==> src/rtl/cam_pkg.sv <==
`default_nettype none
// ============================================================================
// Module   : cam_pkg
// Purpose  : Shared types for the camera frame-capture block: capture-mode
//            encoding, frame FSM state encoding and the pixel-word packer.
// Ports    : none (package)
// Revision : 1.0 - initial release
// ============================================================================
package cam_pkg;

  typedef enum logic [1:0] {
    MODE_RGB565 = 2'd0,   // every pixel written
    MODE_DEC2   = 2'd1,   // 2x2 decimated RGB565
    MODE_YONLY  = 2'd2,   // YUV422, luma byte only
    MODE_NONE   = 2'd3    // reserved: no writes
  } cap_mode_e;

  typedef enum logic {
    ST_WAIT_VS = 1'b0,
    ST_ACTIVE  = 1'b1
  } cap_state_e;

  // In Y-only mode the first byte of each pair is the luma sample.
  function automatic logic [15:0] pack_pixel(cap_mode_e m, logic [7:0] hi, logic [7:0] lo);
    return (m == MODE_YONLY) ? {8'h00, hi} : {hi, lo};
  endfunction

endpackage
`default_nettype wire

==> src/rtl/cam_frame_capture_if.sv <==
`default_nettype none
// ============================================================================
// Module   : cam_frame_capture_if
// Purpose  : Groups the sensor input bus and the frame-buffer write bus.
// Ports    : vsync/href/din  - sensor timing and byte stream
//            addr/dout/we    - frame-buffer write port
//            master modport  - capture block side
//            slave modport   - sensor/memory side
// Revision : 1.0 - initial release
// ============================================================================
interface cam_frame_capture_if #(
  parameter int ADDR_W = 19
);
  logic              vsync;
  logic              href;
  logic [7:0]        din;
  logic [ADDR_W-1:0] addr;
  logic [15:0]       dout;
  logic              we;

  modport master (input vsync, href, din, output addr, dout, we);
  modport slave  (output vsync, href, din, input addr, dout, we);
endinterface
`default_nettype wire

==> src/rtl/cam_sync_edge.sv <==
`default_nettype none
// ============================================================================
// Module   : cam_sync_edge
// Purpose  : Rise/fall pulses for vsync and href, derived from a registered
//            copy of each level so the pulse lines up with the current byte.
// Ports    : clk, rst_n            - clock, async active-low reset
//            vsync, href           - sensor timing levels (pclk domain)
//            vs_rise/vs_fall       - vsync edge pulses
//            hr_rise/hr_fall       - href edge pulses
// Revision : 1.0 - initial release
// ============================================================================
module cam_sync_edge (
  input  logic clk,
  input  logic rst_n,
  input  logic vsync,
  input  logic href,
  output logic vs_rise,
  output logic vs_fall,
  output logic hr_rise,
  output logic hr_fall
);

  logic vs_q;
  logic hr_q;

  // History resets low, so a reset released mid-frame never produces a
  // spurious vsync fall: a full blanking period must be seen first.
  always_ff @(posedge clk or negedge rst_n) begin
    if (!rst_n) begin
      vs_q <= 1'b0;
      hr_q <= 1'b0;
    end else begin
      vs_q <= vsync;
      hr_q <= href;
    end
  end

  assign vs_rise = vsync & ~vs_q;
  assign vs_fall = ~vsync & vs_q;
  assign hr_rise = href & ~hr_q;
  assign hr_fall = ~href & hr_q;

endmodule
`default_nettype wire

==> src/rtl/cam_frame_capture.sv <==
`default_nettype none
// ============================================================================
// Module   : cam_frame_capture
// Purpose  : Captures a byte-serial camera stream into frame-buffer writes in
//            full RGB565, 2x2-decimated RGB565 or Y-only modes.
// Ports    : pclk, rst_n  - pixel clock, async active-low reset
//            cam          - sensor bus in, frame-buffer write bus out
//            cap_en, mode, single_shot - config, sampled during vsync blanking
//            err_clr      - clears line_err and ovf
//            frame_done   - one-cycle pulse at the end of a captured frame
//            line_err     - sticky malformed-line flag
//            ovf          - sticky address-overflow flag
// Revision : 1.0 - initial release
// ============================================================================
module cam_frame_capture
  import cam_pkg::*;
#(
  parameter int H_ACTIVE = 640,
  parameter int V_ACTIVE = 480,
  parameter int ADDR_W   = 19
) (
  input  logic                pclk,
  input  logic                rst_n,
  cam_frame_capture_if.master cam,
  input  logic                cap_en,
  input  logic [1:0]          mode,
  input  logic                single_shot,
  input  logic                err_clr,
  output logic                frame_done,
  output logic                line_err,
  output logic                ovf
);

  localparam int XW = $clog2(H_ACTIVE + 1);
  localparam int YW = $clog2(V_ACTIVE + 1);
  localparam logic [ADDR_W-1:0] LIM_FULL = ADDR_W'(H_ACTIVE * V_ACTIVE);
  localparam logic [ADDR_W-1:0] LIM_DEC  = ADDR_W'((H_ACTIVE * V_ACTIVE) / 4);
  localparam logic [XW-1:0]     X_FULL   = XW'(H_ACTIVE);

  cap_state_e        state_q, state_d;
  logic              vs_rise, vs_fall, hr_rise, hr_fall;
  logic              cfg_en, cfg_ss, latched_off;
  cap_mode_e         cfg_mode;
  logic              phase_q;
  logic [7:0]        hi_q;
  logic [XW-1:0]     x_q;
  logic [YW-1:0]     y_q;
  logic [ADDR_W-1:0] wr_cnt, addr_q;
  logic [15:0]       dout_q;
  logic              we_q;
  logic              in_line, byte_hi, byte_lo, keep;
  logic [ADDR_W-1:0] limit;

  cam_sync_edge u_edge (
    .clk     (pclk),
    .rst_n   (rst_n),
    .vsync   (cam.vsync),
    .href    (cam.href),
    .vs_rise (vs_rise),
    .vs_fall (vs_fall),
    .hr_rise (hr_rise),
    .hr_fall (hr_fall)
  );

  always_ff @(posedge pclk or negedge rst_n) begin
    if (!rst_n) state_q <= ST_WAIT_VS;
    else        state_q <= state_d;
  end

  always_comb begin
    state_d = state_q;
    case (state_q)
      ST_WAIT_VS: if (vs_fall && cfg_en && !latched_off) state_d = ST_ACTIVE;
      ST_ACTIVE:  if (vs_rise) state_d = ST_WAIT_VS;
      default:    state_d = ST_WAIT_VS;
    endcase
  end

  // The first byte of a line is always a high/Y byte, whatever phase was left.
  always_comb begin
    in_line = (state_q == ST_ACTIVE) && !cam.vsync;
    byte_hi = in_line && cam.href && (hr_rise || !phase_q);
    byte_lo = in_line && cam.href && !hr_rise && phase_q;
    limit   = (cfg_mode == MODE_DEC2) ? LIM_DEC : LIM_FULL;
    keep    = 1'b0;
    case (cfg_mode)
      MODE_RGB565: keep = 1'b1;
      MODE_DEC2:   keep = !x_q[0] && !y_q[0];
      MODE_YONLY:  keep = 1'b1;
      default:     keep = 1'b0;
    endcase
  end

  always_ff @(posedge pclk or negedge rst_n) begin
    if (!rst_n) begin
      cfg_en      <= 1'b0;
      cfg_ss      <= 1'b0;
      cfg_mode    <= MODE_RGB565;
      latched_off <= 1'b0;
      phase_q     <= 1'b0;
      hi_q        <= '0;
      x_q         <= '0;
      y_q         <= '0;
      wr_cnt      <= '0;
      addr_q      <= '0;
      dout_q      <= '0;
      we_q        <= 1'b0;
      frame_done  <= 1'b0;
      line_err    <= 1'b0;
      ovf         <= 1'b0;
    end else begin
      we_q       <= 1'b0;
      frame_done <= (state_q == ST_ACTIVE) && vs_rise;
      // Clears are written first so that a set later in this block wins.
      if (err_clr) begin
        line_err <= 1'b0;
        ovf      <= 1'b0;
      end
      if (cam.vsync) begin
        // Blanking: sample config, rewind counters, abort any open line.
        cfg_en   <= cap_en;
        cfg_ss   <= single_shot;
        cfg_mode <= cap_mode_e'(mode);
        phase_q  <= 1'b0;
        x_q      <= '0;
        y_q      <= '0;
        wr_cnt   <= '0;
        if (!cap_en) latched_off <= 1'b0;
        if ((state_q == ST_ACTIVE) && vs_rise && cfg_ss) latched_off <= 1'b1;
      end else if (in_line) begin
        if (byte_hi) begin
          hi_q    <= cam.din;
          phase_q <= 1'b1;
          if (hr_rise) x_q <= '0;
        end else if (byte_lo) begin
          phase_q <= 1'b0;
          x_q     <= x_q + XW'(1);
          if (keep) begin
            if (wr_cnt == limit) begin
              ovf <= 1'b1;
            end else begin
              we_q   <= 1'b1;
              addr_q <= wr_cnt;
              dout_q <= pack_pixel(cfg_mode, hi_q, cam.din);
              wr_cnt <= wr_cnt + ADDR_W'(1);
            end
          end
        end else if (hr_fall) begin
          // A dangling high byte is simply discarded with the phase reset.
          if (phase_q || (x_q != X_FULL)) line_err <= 1'b1;
          phase_q <= 1'b0;
          y_q     <= y_q + YW'(1);
        end
      end
    end
  end

  assign cam.addr = addr_q;
  assign cam.dout = dout_q;
  assign cam.we   = we_q;

endmodule
`default_nettype wire

==> src/flat_wrapper.sv <==
// flat-port wrapper written by rule: the top's interface ports become plain ports
module cam_frame_capture_flat import cam_pkg::*;
#(
  parameter int H_ACTIVE = 640,
  parameter int V_ACTIVE = 480,
  parameter int ADDR_W   = 19
)
  (pclk, rst_n, cap_en, mode, single_shot, err_clr, frame_done, line_err, ovf, cam_vsync, cam_href, cam_din, cam_addr, cam_dout, cam_we);
  cam_frame_capture_if #(.ADDR_W(ADDR_W)) cam_i ();
  input  logic pclk;
  input  logic rst_n;
  input  logic cap_en;
  input  logic [1:0] mode;
  input  logic single_shot;
  input  logic err_clr;
  output logic frame_done;
  output logic line_err;
  output logic ovf;
  input wire logic [$bits(cam_i.vsync)-1:0] cam_vsync;
  input wire logic [$bits(cam_i.href)-1:0] cam_href;
  input wire logic [$bits(cam_i.din)-1:0] cam_din;
  output wire logic [$bits(cam_i.addr)-1:0] cam_addr;
  output wire logic [$bits(cam_i.dout)-1:0] cam_dout;
  output wire logic [$bits(cam_i.we)-1:0] cam_we;
  assign cam_i.vsync = cam_vsync;
  assign cam_i.href = cam_href;
  assign cam_i.din = cam_din;
  assign cam_addr = cam_i.addr;
  assign cam_dout = cam_i.dout;
  assign cam_we = cam_i.we;
  cam_frame_capture #(.H_ACTIVE(H_ACTIVE), .V_ACTIVE(V_ACTIVE), .ADDR_W(ADDR_W)) u_core (.pclk(pclk), .rst_n(rst_n), .cam(cam_i), .cap_en(cap_en), .mode(mode), .single_shot(single_shot), .err_clr(err_clr), .frame_done(frame_done), .line_err(line_err), .ovf(ovf));
endmodule
==> config.mk <==
export PLATFORM = asap7
export DESIGN_NAME = cam_frame_capture_flat
export DESIGN_NICKNAME = d
export VERILOG_FILES = /design/src/rtl/cam_pkg.sv /design/src/rtl/cam_frame_capture_if.sv /design/src/rtl/cam_sync_edge.sv /design/src/rtl/cam_frame_capture.sv /design/src/flat_wrapper.sv
export SDC_FILE = /design/constraint.sdc
export NUM_CORES = 1
export LEC_CHECK = 0
export BUFFER_PORTS_ARGS = -buffer_cell BUFx2_ASAP7_75t_R
export CAP_MARGIN = 20
export CORE_MARGIN = 0.5
export CORE_UTILIZATION = 25
export CORNER = TC
export CTS_CLUSTER_DIAMETER = 40
export DETAILED_ROUTE_END_ITERATION = 7
export GPL_TIMING_DRIVEN = 0
export PLACE_DENSITY = 0.51
export SETUP_SLACK_MARGIN = 50.0
export SLEW_MARGIN = 20
export SYNTH_ARGS = -nofsm -noshare
export SYNTH_HDL_FRONTEND = slang
export SYNTH_SLANG_ARGS = --single-unit
==> constraint.sdc <==
# times in ps, capacitances in fF
create_clock -name pclk -period 480 [get_ports pclk]
set_input_delay 48 -clock pclk [delete_from_list [all_inputs] [get_ports pclk]]
set_output_delay 48 -clock pclk [all_outputs]
set_load 2 [all_outputs]
==> summary.txt, run 1 <==
Drt
  – Number of iterations in the first detailed-routing pass: 3
  – DR vias: about 4200
  – WL per Instance: ~1.8 um
  – Remaining antenna violation count after routing: 0
  – DRC: 0
  – Initial DRC count: about 140
  – Total Routed Length: 1.25 mm
  – Post-DR vias/cell: 6.05

STA
  – Worst relative slew slack: ~74%
  – Worst Hold Slack: just over 5 ps
  – Period minus WS final: roughly 350 ps
  – # setup viols final: 0
  – Final Hold Viols: 0
  – Transition time at the pin with the least slew margin: 81.8 ps
  – RSZ-0062 raised after global routing: no
  – Max Fclk: between 2 and 3 GHz
  – Crit share post-route: approximately three quarters
  – Skew final: about 4.8 ps
  – Final worst slack: between 100 and 150 ps
  – Setup TNS: 0 ps
  – Final Max Slew Viols: 0

Finish
  – Share of cells above drive strength 1: roughly a third
  – Design area: approximately 76 sq um
  – P&R area growth vs syn: 22.6%
  – Layout Cells excl Fill: ~700
  – Fin util: 31.0%
  – N_diodes: 0
  – Layout Nets: between 500 and 600

Setup path
  – Worst r2r path cells: 9
  – Worst Path Required: between 500 and 600 ps
  – R2R setup slack: roughly 130 ps
  – Worst r2r dst: u_core.cam.addr[8]
  – Setup crit end: u_core.cam.addr[8]
  – Critical Path Start: u_core.state_q
  – CP Max Fanout: 10
  – Crit path capture type: flop
  – Arr. time, crit path: roughly 400 ps
  – Startpoint types: flop
  – WS Path Type: flop to flop
  – RR Startpoint: u_core.state_q

Floorplanning
  – Die Height: ~17 um
  – Initial Util: approximately 25%
  – Row cnt: between 50 and 60
  – Die area: 280 sq um
  – Die width: 16.7 um
  – Core box area: 245 sq um
  – IO Pins: 56

Clocking
  – Clock Sink Count: 86
  – # Post-CTS Setup Buffers: 0
  – Post-cts sizing count: 0
  – CTS tree: built
  – Hold_buf cts: 7
  – Cts bufs inserted: 9
  – Clock Latency Late Sink: about 65 ps
  – Clock buffer depth: 2
  – CTS clock-pin slew for the worst setup and hold paths: 27 ps
  – CTS Root Buffer Type: BUFx4
  – H-tree levels: 3

Global routing
  – GRT busiest layer: M2
  – Global-route usage over all layers: about 5.7%
  – Largest net degree at the start of global routing: 37
  – M2 usage: a little over an eighth
  – Grt M3 use: about 11%
  – First-pass GRT wire length: 2.02 mm
  – GR Layer Usage M4: under 10%
  – GRT overflow: 0
  – Vias in the first global route: 4052

Power and ir drop
  – Max VDD drop: roughly 1400 uV
  – PwrDens: 6760 mW/mm^2
  – Pwr Total: between 0.5 and 0.6 mW
  – Lkg Pwr: between 50 and 60 nW

Status
  – Outcome: completed

Synthesis
  – Count of cell types in the netlist: 31
  – Synthesized netlist cell count: around 420
  – Yosys warning count: 1
  – Synthesized flop and latch total: 86
  – Mapped Avg Cell Area: 0.147 sq um
  – Post-synthesis instance area: around 62 sq um
  – Register area share after synthesis: a little over half

Placed design
  – Port buffer count: 55
  – Routability Congestion: 0.507
  – Post-place setup slack: between 100 and 150 ps
  – Placed Cells incl. Taps: 679
  – Dpl hpwl: a little over 900 um
  – Post-DP Area: approximately 74 sq um

Min path
  – Min-Delay Path Class: primary input to flop
  – Critical hold path startpoint: cam_din[5]

Run
  – Max cap viols: 0
## report_power, final
| part | switching, mW | internal (mW) |
|---|---|---|
| clock | 0.0713 | 0.0591 |
| combinational | 0.0773 | 0.0742 |
| sequential | 0.0194 | 0.213 |
## final cells by class
cell class,count,area [sq um]
sequential,86,32.6
fill,1184,169
tie,86,3.76
timing repair buffer,64,5.18
clock buffer,14,1.55
buffer,22,1.95
clock inverter,2,0.160
multi-input combinational,237,24.0
inverter,75,3.37
tap,116,3.38
## critical path: stages (launching register included)
cell	delay [ps]
DFFASRHQNx1	79
INVx1	34
AND4x1	42
NAND2x1	33
AO21x1	34
BUFx6f	22
INVx5	14
BUFx12f	22
BUFx4f	24
OA21x2	23
## per-layer routing
layer	wire length, um	share of wire [%]	up-vias
M1	-	-	1620
M2	528	42	2383
M3	619	49	195
M4	67	5.3	46
M5	37	3.0	0
M6	0	0	0
M7	0	0	-
## cell families (layout without fill, tap and decap cells)
logic type	count (synthesis)	in the layout	synth area share [%]
XOR/XNOR	6	6	1.55
flip-flops	86	86	52.6
AND/OR/NAND/NOR	126	126	19.0
buffers and inverters	97	177	8.58
AO/OA/AOI/OAI	105	105	18.2
other	1	86	0.0706
## cell usage after synthesis (all sizes together)
master     number  area (sq um)
AO21           26          2.27
AOI211          3         0.525
NOR3            3         0.481
OAI21           8         0.933
OR2             5         0.437
NOR2            8         0.700
OAI22           1         0.146
AND5            6         0.700
OR5             6         0.700
INV            75          3.37
TIEHI           1        0.0437
BUF            22          1.95
NAND2          45          3.94
DFFASRHQN      86          32.6
AND2           15          1.31
OA21           38          3.88
OA211          16          1.87
AO31            1         0.233
AND4            7         0.714
OR3            11         0.962
OR4             8         0.816
XOR2            2         0.321
AND3           12          1.05
XNOR2           4         0.642
AOI21          12          1.40
## flip-flops by register name, summed over array words and instances (netlist names), 2 cells and up
signal,flops
u_core.cam.dout,16
u_core.wr_cnt,19
u_core.cam.addr,19
u_core.cfg_mode,2
u_core.x_q,10
u_core.hi_q,8
## layout by cell type (no fill, tap or decap), types with 2 or more instances in the layout
cell,count
OR5x1,6
AO21x1,26
NOR3x1,3
AND5x1,6
OA211x2,16
OR4x1,8
XNOR2x2,4
NAND2x1,45
AND2x2,15
OR3x1,11
AOI21x1,12
BUFx16f,2
OR2x2,5
AND4x1,7
BUFx2,80
INVx1,73
OA21x2,38
BUFx3,4
NOR2x1,8
DFFASRHQNx1,86
BUFx10,2
TIEHIx1,86
AND3x1,12
AOI211x1,3
INVx3,2
OAI21x1,8
XOR2x2,2
BUFx4,9
## how the worst min path moves through the flow
stage / depth (start not counted) / slack (ps) / endpoint
2_1_floorplan: 0 / 27 / u_core.cam.addr[0]
3_3_place_gp: 1 / 55 / u_core.u_edge.vs_q
3_5_place_dp: 1 / 55 / u_core.u_edge.vs_q
4_1_cts: 2 / 4 / u_core.hi_q[2]
5_1_grt: 2 / 2 / u_core.hi_q[4]
6_report: 2 / 5 / u_core.hi_q[5]
Power figures use the tool's default switching activity.
==> inputs of run 2 (changes only) <==
Settings changed: ABC_AREA set to 1.
Clock period 480 ps to 340 ps, I/O delays scaled along.
==> run 2 against run 1 <==
Against the previous run:
- clock power rose by 32%
- critical path depth increased by 1
- combinational power grew 4%
- final cell count rose by 23%
- critical path type unchanged
==> summary.txt, run 2 <==
Placed design
  – Placed Cells incl. Taps: 779 (+15%)
  – Routability Congestion: 0.537 (+6.1%)
  – Port buffer count: 55 (unchanged)
  – Post-place setup slack: 27.7 ps (-105 ps)
  – Dpl hpwl: 1.05 mm (+13%)

STA
  – # setup viols final: 0 (unchanged)
  – Crit share post-route: 85.2% (+12 points)
  – Period minus WS final: 290 ps (-62.0 ps)
  – Final Max Slew Viols: 0 (unchanged)
  – Setup TNS: 0 ps (unchanged)
  – Final worst slack: 50.2 ps (-78.0 ps)
  – Max Fclk: 3.45 GHz (+21%)
  – Skew final: 6.40 ps (+1.58 ps)
  – Transition time at the pin with the least slew margin: 76.8 ps (-4.94 ps)
  – RSZ-0062 raised after global routing: yes
  – Worst relative slew slack: 76.0% (+1.5 points)
  – Final Hold Viols: 0 (unchanged)

Drt
  – DRC: 0 (unchanged)
  – Post-DR vias/cell: 5.72 (-5.4%)
  – Total Routed Length: 1.48 mm (+18%)
  – Number of iterations in the first detailed-routing pass: 3 (unchanged)
  – Initial DRC count: 75 (-46%)
  – DR vias: 4947 (+17%)
  – WL per Instance: 1.71 um (-4.3%)
  – M3 wire length: 703 um (+14%)
  – M2 WL: 669 um (+27%)
  – M4 WL post-DR: 78 um (+16%)
  – Remaining antenna violation count after routing: 0 (unchanged)

Floorplanning
  – Core box area: 274 sq um (+12%)
  – Die area: 313 sq um (+12%)
  – Die width: 17.7 um (+5.7%)
  – Row cnt: 61 (+5.2%)
  – Die Height: 17.7 um (+5.7%)
  – IO Pins: 56 (unchanged)
  – Initial Util: 25.5% (+0.18 points)

Synthesis
  – Synthesized flop and latch total: 86 (unchanged)
  – Synthesized netlist cell count: 514 (+22%)
  – Compound-Gate Fraction of Synth Area: 18.2% (+0.071 points)
  – Ys flop type: DFFASRHQNx1
  – Count of cell types in the netlist: 33 (+6.5%)
  – Mapped Avg Cell Area: 0.136 sq um (-7.8%)
  – Synth top cells by count: DFFASRHQNx1, NOR2x1, INVx1
  – Post-synthesis adder-cell area fraction: 0% (unchanged)
  – Yosys warning count: 1 (unchanged)
  – Top-count cell post-synth: DFFASRHQNx1
  – Register area share after synthesis: 46.7% (-5.8 points)
  – Synth top area share: 46.7% (-5.8 points)
  – Area leader, netlist: DFFASRHQNx1
  – Largest family of logic cells by synthesized area: simple AND/OR/NAND/NOR gates
  – Simple-gate area share of the yosys netlist: 25.2% (+6.1 points)
  – Synth area leaders: DFFASRHQNx1, NOR2x1, NAND2x1, AO21x1, INVx1
  – Post-synthesis instance area: 69.8 sq um (+13%)
  – XOR/XNOR Fraction of Synth Area: 1.17% (-0.38 points)
  – Post-synthesis async set-or-reset flop share: 100% (unchanged)

Clocking
  – Clock buffer depth: 2 (unchanged)
  – Clock Sink Count: 86 (unchanged)
  – CTS Root Buffer Type: BUFx4
  – CTS clock-pin slew for the worst setup and hold paths: 28 ps (about the same)
  – Clock Latency Late Sink: 68 ps (+3 ps)
  – H-tree levels: 3 (unchanged)
  – Cts bufs inserted: 9 (unchanged)
  – CTS tree: built

Global routing
  – Vias in the first global route: 4542 (+12%)
  – Global-route usage over all layers: 5.86% (+0.20 points)
  – First-pass GRT wire length: 2.34 mm (+16%)
  – Largest net degree at the start of global routing: 28 (-24%)
  – GRT overflow: 0 (unchanged)

Finish
  – N_diodes: 0 (unchanged)
  – Share of cells above drive strength 1: 31.2% (-0.35 points)
  – Most common cell after layout, fill and taps aside: BUFx2
  – FILL cells: 1386 (+17%)
  – P&R area growth vs syn: 31.3%
  – Most frequent cells in the layout: BUFx2, DFFASRHQNx1, TIEHIx1
  – Layout Cells excl Fill: 865 (+23%)
  – Layout Nets: 755 (+26%)

Min path
  – Min-Delay Path Class: primary input to flop

Setup path
  – WS Path Type: flop to flop
  – Worst Path Required: 391 ps (-138 ps)
  – Arr. time, crit path: 340 ps (-60 ps)
  – Startpoint types: flop
  – Crit path capture type: flop
  – CP Max Fanout: 5 (-5)

Status
  – Outcome: completed

Power and ir drop
  – Lkg Pwr: 75.4 nW (+40%)
  – Max VDD drop: 1680 uV (+20%)
  – PwrDens: 6500 mW/mm^2 (-4.0%)

Run
  – Max cap viols: 0 (unchanged)
[run 2: cell types whose count changed after synthesis, moves of 7 or more]
cell and change:
AO21x1 +36, NAND2x1 +18, NOR2x1 +72, OA211x2 -16, OA21x2 -23, OAI21x1 +20
OR4x1 -7
[run 2: path summary, 6_finish.rpt]
path	from	endpoint	slack, ps	depth (start not counted)
max	u_core.wr_cnt[6]	u_core.cam.dout[0]	50	10
min reg2reg	u_core.line_err	u_core.line_err	56	1
max in group asynchronous	rst_n	u_core.hi_q[7]	271	5
min in group asynchronous	rst_n	u_core.cam.addr[5]	13	4
min	err_clr	u_core.ovf	6	4
max reg2reg	u_core.wr_cnt[6]	u_core.cam.dout[0]	50	10
[run 2: report_power, final]
part	switching, mW	internal [mW]	total, mW
combinational	0.0797	0.0775	0.157
clock	0.110	0.0606	0.171
sequential	0.0288	0.238	0.267
[run 2: cell type report]
cell class,count,area (sq um),area share [%]
Buffer,22,2.95,3.22
Clock buffer,11,1.06,1.16
Clock inverter,5,0.423,0.462
Inverter,85,3.88,4.24
Multi-Input combinational cell,320,32.1,35.1
Sequential cell,86,32.6,35.6
Tap cell,122,3.56,3.89
Tie cell,86,3.76,4.11
Timing Repair Buffer,128,11.2,12.2
[run 2: worst max-delay path, cell delays in order (launching register included)]
cell and delay, ps:
DFFASRHQNx1 76, NAND2x1 24, NOR2x1 14, NAND2x1 13
NOR2x1 20, NAND2x1 20, OAI21x1 21, BUFx6f 28
BUFx12f 21, NAND2x1 11, OA21x2 23
[run 2: what timing repair did]
item                       in CTS  in global routing
hold endpoints to repair       29                  1
cloned                          0                  2
setup buffers                  24                 13
setup endpoints to repair      60                 52
pin swaps                       6                  8
resized for setup              10                 39
hold buffers                   30                  1
[run 2: layer usage]
metal | part of all wire (%) | vias to the layer above | track usage (%)
M4 | 5.3 | 35 | 1.62
M2 | 45 | 2780 | 14.6
M7 | 0 | - | 0
M1 | - | 1960 | -
M5 | 1.8 | 0 | 1.46
M6 | 0 | 0 | 0
M3 | 48 | 172 | 11.2
[run 2: cell families after synthesis]
logic type	count (synthesis)
compound gates	126
xor+xnor	5
buf+inv	107
flops	86
other cells	1
simple gates	189
[run 2: per-stage QoR]
step / utilization (%) / hold WS [ps] / total power, mW / area (sq um)
2_1_floorplan: - / 12.8 / 0.374 / 73.5
3_3_place_gp: 29.6 / 43.9 / 0.411 / 81.0
3_5_place_dp: 29.9 / 40.1 / 0.414 / 82.0
4_1_cts: 32.2 / 0.267 / 0.594 / 88.2
5_1_grt: 33.4 / 0.295 / 0.622 / 91.6
6_report: 33.4 / 5.53 / 0.595 / 91.6
==> inputs of run 3 (changes only) <==
Settings changed: BUFFER_PORTS_ARGS -buffer_cell BUFx2_ASAP7_75t_R to -buffer_cell BUFx3_ASAP7_75t_R.
==> run 3 against run 2 <==
Against the previous run:
- clock power hardly changed
- largest cell class unchanged
- sequential share of layout area is 0.63 points lower
- non-clock buffer count is 16 higher
- largest power group unchanged
- critical path depth is 1 lower
- critical path type unchanged
- flip-flop and latch count stayed put
- combinational power is 5% higher
- design area is 1.8% higher
==> summary.txt, run 3 (synthesized netlist as in run 2, its figures left out) <==
Finish
  – Most frequent cells in the layout: BUFx3, DFFASRHQNx1, TIEHIx1
  – N_diodes: 0 (unchanged)
  – Layout Nets: 771 (+2.1%)
  – Most common cell after layout, fill and taps aside: BUFx3
  – Share of cells above drive strength 1: 32.0% (+0.79 points)
  – P&R area growth vs syn: 33.6%
  – FILL cells: 1445 (+4.3%)
  – Layout Cells excl Fill: 881 (+1.8%)

Setup path
  – Arr. time, crit path: 344 ps (+3 ps)
  – WS Path Type: flop to flop
  – Crit path capture type: flop
  – Worst Path Required: 391 ps (about the same)
  – Slowest cell on the critical path: DFFASRHQNx1
  – Slowest stage delay, CP: 81 ps (+4 ps)
  – R2R setup slack: 47 ps (-3 ps)
  – Worst r2r path cells: 9 (-1)
  – Crit path cell chain: AND2x2 -> NAND2x1 -> NOR2x1 -> NAND2x1 -> OAI21x1 -> BUFx6f -> BUFx12f -> NAND2x2 -> OA21x2
  – Startpoint types: flop
  – Worst r2r dst: u_core.cam.dout[2]
  – RR Startpoint: u_core.wr_cnt[0]
  – CP Max Fanout: 5 (unchanged)
  – Top cell by count, worst path: NAND2x1

STA
  – RSZ-0062 raised after global routing: yes
  – Skew final: 6.88 ps (+0.477 ps)
  – Final Hold Viols: 0 (unchanged)
  – Period minus WS final: 293 ps (+3.02 ps)
  – # setup viols final: 0 (unchanged)
  – Crit share post-route: 86.1% (+0.89 points)
  – Worst Hold Slack: 7.62 ps (+2.09 ps)
  – Transition time at the pin with the least slew margin: 115 ps (+38.0 ps)
  – Setup TNS: 0 ps (unchanged)
  – Max Fclk: 3.41 GHz (-1.0%)
  – Final Max Slew Viols: 0 (unchanged)
  – Worst relative slew slack: 64.1% (-12 points)

Clocking
  – CTS clock-pin slew for the worst setup and hold paths: 29 ps (about the same)
  – Cts bufs inserted: 9 (unchanged)
  – Clock Latency Late Sink: 68 ps (about the same)
  – H-tree levels: 3 (unchanged)
  – CTS tree: built
  – Clock Sink Count: 86 (unchanged)
  – Clock buffer depth: 2 (unchanged)
  – CTS Root Buffer Type: BUFx4

Drt
  – DR vias: 5027 (+1.6%)
  – Number of iterations in the first detailed-routing pass: 2 (-1)
  – DRC: 0 (unchanged)
  – WL per Instance: 1.71 um (+0.18%)
  – Initial DRC count: 63 (-16%)
  – M4 WL post-DR: 64 um (-18%)
  – M2 WL: 691 um (+3.3%)
  – M3 wire length: 723 um (+2.8%)
  – Remaining antenna violation count after routing: 0 (unchanged)
  – Post-DR vias/cell: 5.71 (-0.23%)
  – Total Routed Length: 1.51 mm (+2.0%)

Min path
  – Hold EP: u_core.u_edge.vs_q
  – Hold Crit Depth: 3 (-1)
  – Min-Delay Path Class: primary input to flop
  – Critical hold path startpoint: cam_vsync

Placed design
  – Port buffer count: 55 (unchanged)
  – Dpl hpwl: 1.04 mm (-0.91%)
  – Placed Cells incl. Taps: 778 (-0.13%)
  – Routability Congestion: 0.539 (+0.24%)

Global routing
  – GRT overflow: 0 (unchanged)
  – Vias in the first global route: 4704 (+3.6%)
  – First-pass GRT wire length: 2.38 mm (+1.5%)
  – Global-route usage over all layers: 5.94% (+0.081 points)
  – Largest net degree at the start of global routing: 33 (+18%)

Power and ir drop
  – Share of power burned in registers: 44.3% (-0.6 points)
  – Comb power frac: 27.4% (+1.0 points)
  – Pint: 0.384 mW (+2.1%)
  – Sw Ratio: 36.2% (-0.60 points)
  – Psw: 0.217 mW (-0.56%)
  – Lkg Pwr: 80.2 nW (+6.3%)
  – PwrDens: 6450 mW/mm^2 (-0.69%)
  – Max VDD drop: 1920 uV (+14%)
  – Clock Power Share: 28.3% (-0.4 points)

Floorplanning
  – Row cnt: 61 (unchanged)
  – IO Pins: 56 (unchanged)
  – Die width: 17.7 um (unchanged)
  – Die area: 313 sq um (unchanged)
  – Core box area: 274 sq um (unchanged)
  – Initial Util: 25.5% (unchanged)
  – Die Height: 17.7 um (unchanged)

Run
  – Max cap viols: 0 (unchanged)

Status
  – Outcome: completed
run 3: changes by cell type in the layout (fill, tap and decap cells not counted), sizes merged:
cell | before | now
BUF | 161 | 177
run 3: power by group through the flow:
stage / clock network, mW / registers, mW / logic [mW]
2_1_floorplan: 0 / 0.268 / 0.106
3_3_place_gp: 0 / 0.272 / 0.145
3_5_place_dp: 0 / 0.271 / 0.148
4_1_cts: 0.175 / 0.265 / 0.160
5_1_grt: 0.185 / 0.269 / 0.175
6_report: 0.170 / 0.266 / 0.165
run 3: worst max path at each step:
stage / from / cells after the start / endpoint
final: u_core.wr_cnt[0] / 9 / u_core.cam.dout[2]
after global routing: u_core.wr_cnt[4] / 12 / u_core.wr_cnt[2]
after CTS: u_core.u_edge.hr_q / 10 / u_core.cam.dout[3]
after detailed placement: u_core.wr_cnt[0] / 7 / u_core.wr_cnt[11]
after global placement: u_core.wr_cnt[0] / 7 / u_core.wr_cnt[11]
after floorplan: u_core.wr_cnt[0] / 7 / u_core.wr_cnt[11]
run 3: repair_timing:
action                                  in CTS  in global routing
setup buffers                               30                 20
pin swaps                                    3                 13
endpoints found under the setup margin      60                 50
gates resized for setup                      8                 35
hold buffers                                34                  1
hold endpoints to repair                    41                  1
cloned                                       0                  2
run 3: area by class of cell:
class                           instances  area [sq um]  share of cell area (%)
Timing Repair Buffer                  144          13.0                    14.0
Clock buffer                           11          1.06                    1.14
Inverter                               85          3.94                    4.22
Multi-Input combinational cell        320          31.8                    34.2
Sequential cell                        86          32.6                    35.0
Clock inverter                          5         0.423                   0.454
Tap cell                              122          3.56                    3.82
Buffer                                 22          2.97                    3.19
Tie cell                               86          3.76                    4.04
run 3: per-layer routing:
metal / global-route usage, % / vias up / share of wire, %
M7: 0 / - / 0
M6: 0 / 0 / 0
M5: 1.52 / 0 / 1.9
M4: 1.62 / 34 / 4.2
M3: 11.6 / 147 / 48
M2: 14.4 / 2855 / 46
M1: - / 1991 / -
run 3: metrics by stage:
step / worst slack (ps) / cell area, sq um / total power [mW] / util (%)
6_report: 47.2 / 93.2 / 0.601 / 34.0
5_1_grt: 40.6 / 93.2 / 0.628 / 34.0
3_3_place_gp: 27.9 / 81.8 / 0.417 / 29.9
2_1_floorplan: 51.0 / 73.5 / 0.374 / -
4_1_cts: 48.1 / 89.5 / 0.600 / 32.7
3_5_place_dp: 27.4 / 82.5 / 0.419 / 30.1
run 3: critical path, delay by kind of cell (launching register included):
family,cells,cell delay (ps)
AO/OA/AOI/OAI,2,43
AND/OR/NAND/NOR,5,97
buffers and inverters,2,50
flip-flops,1,81
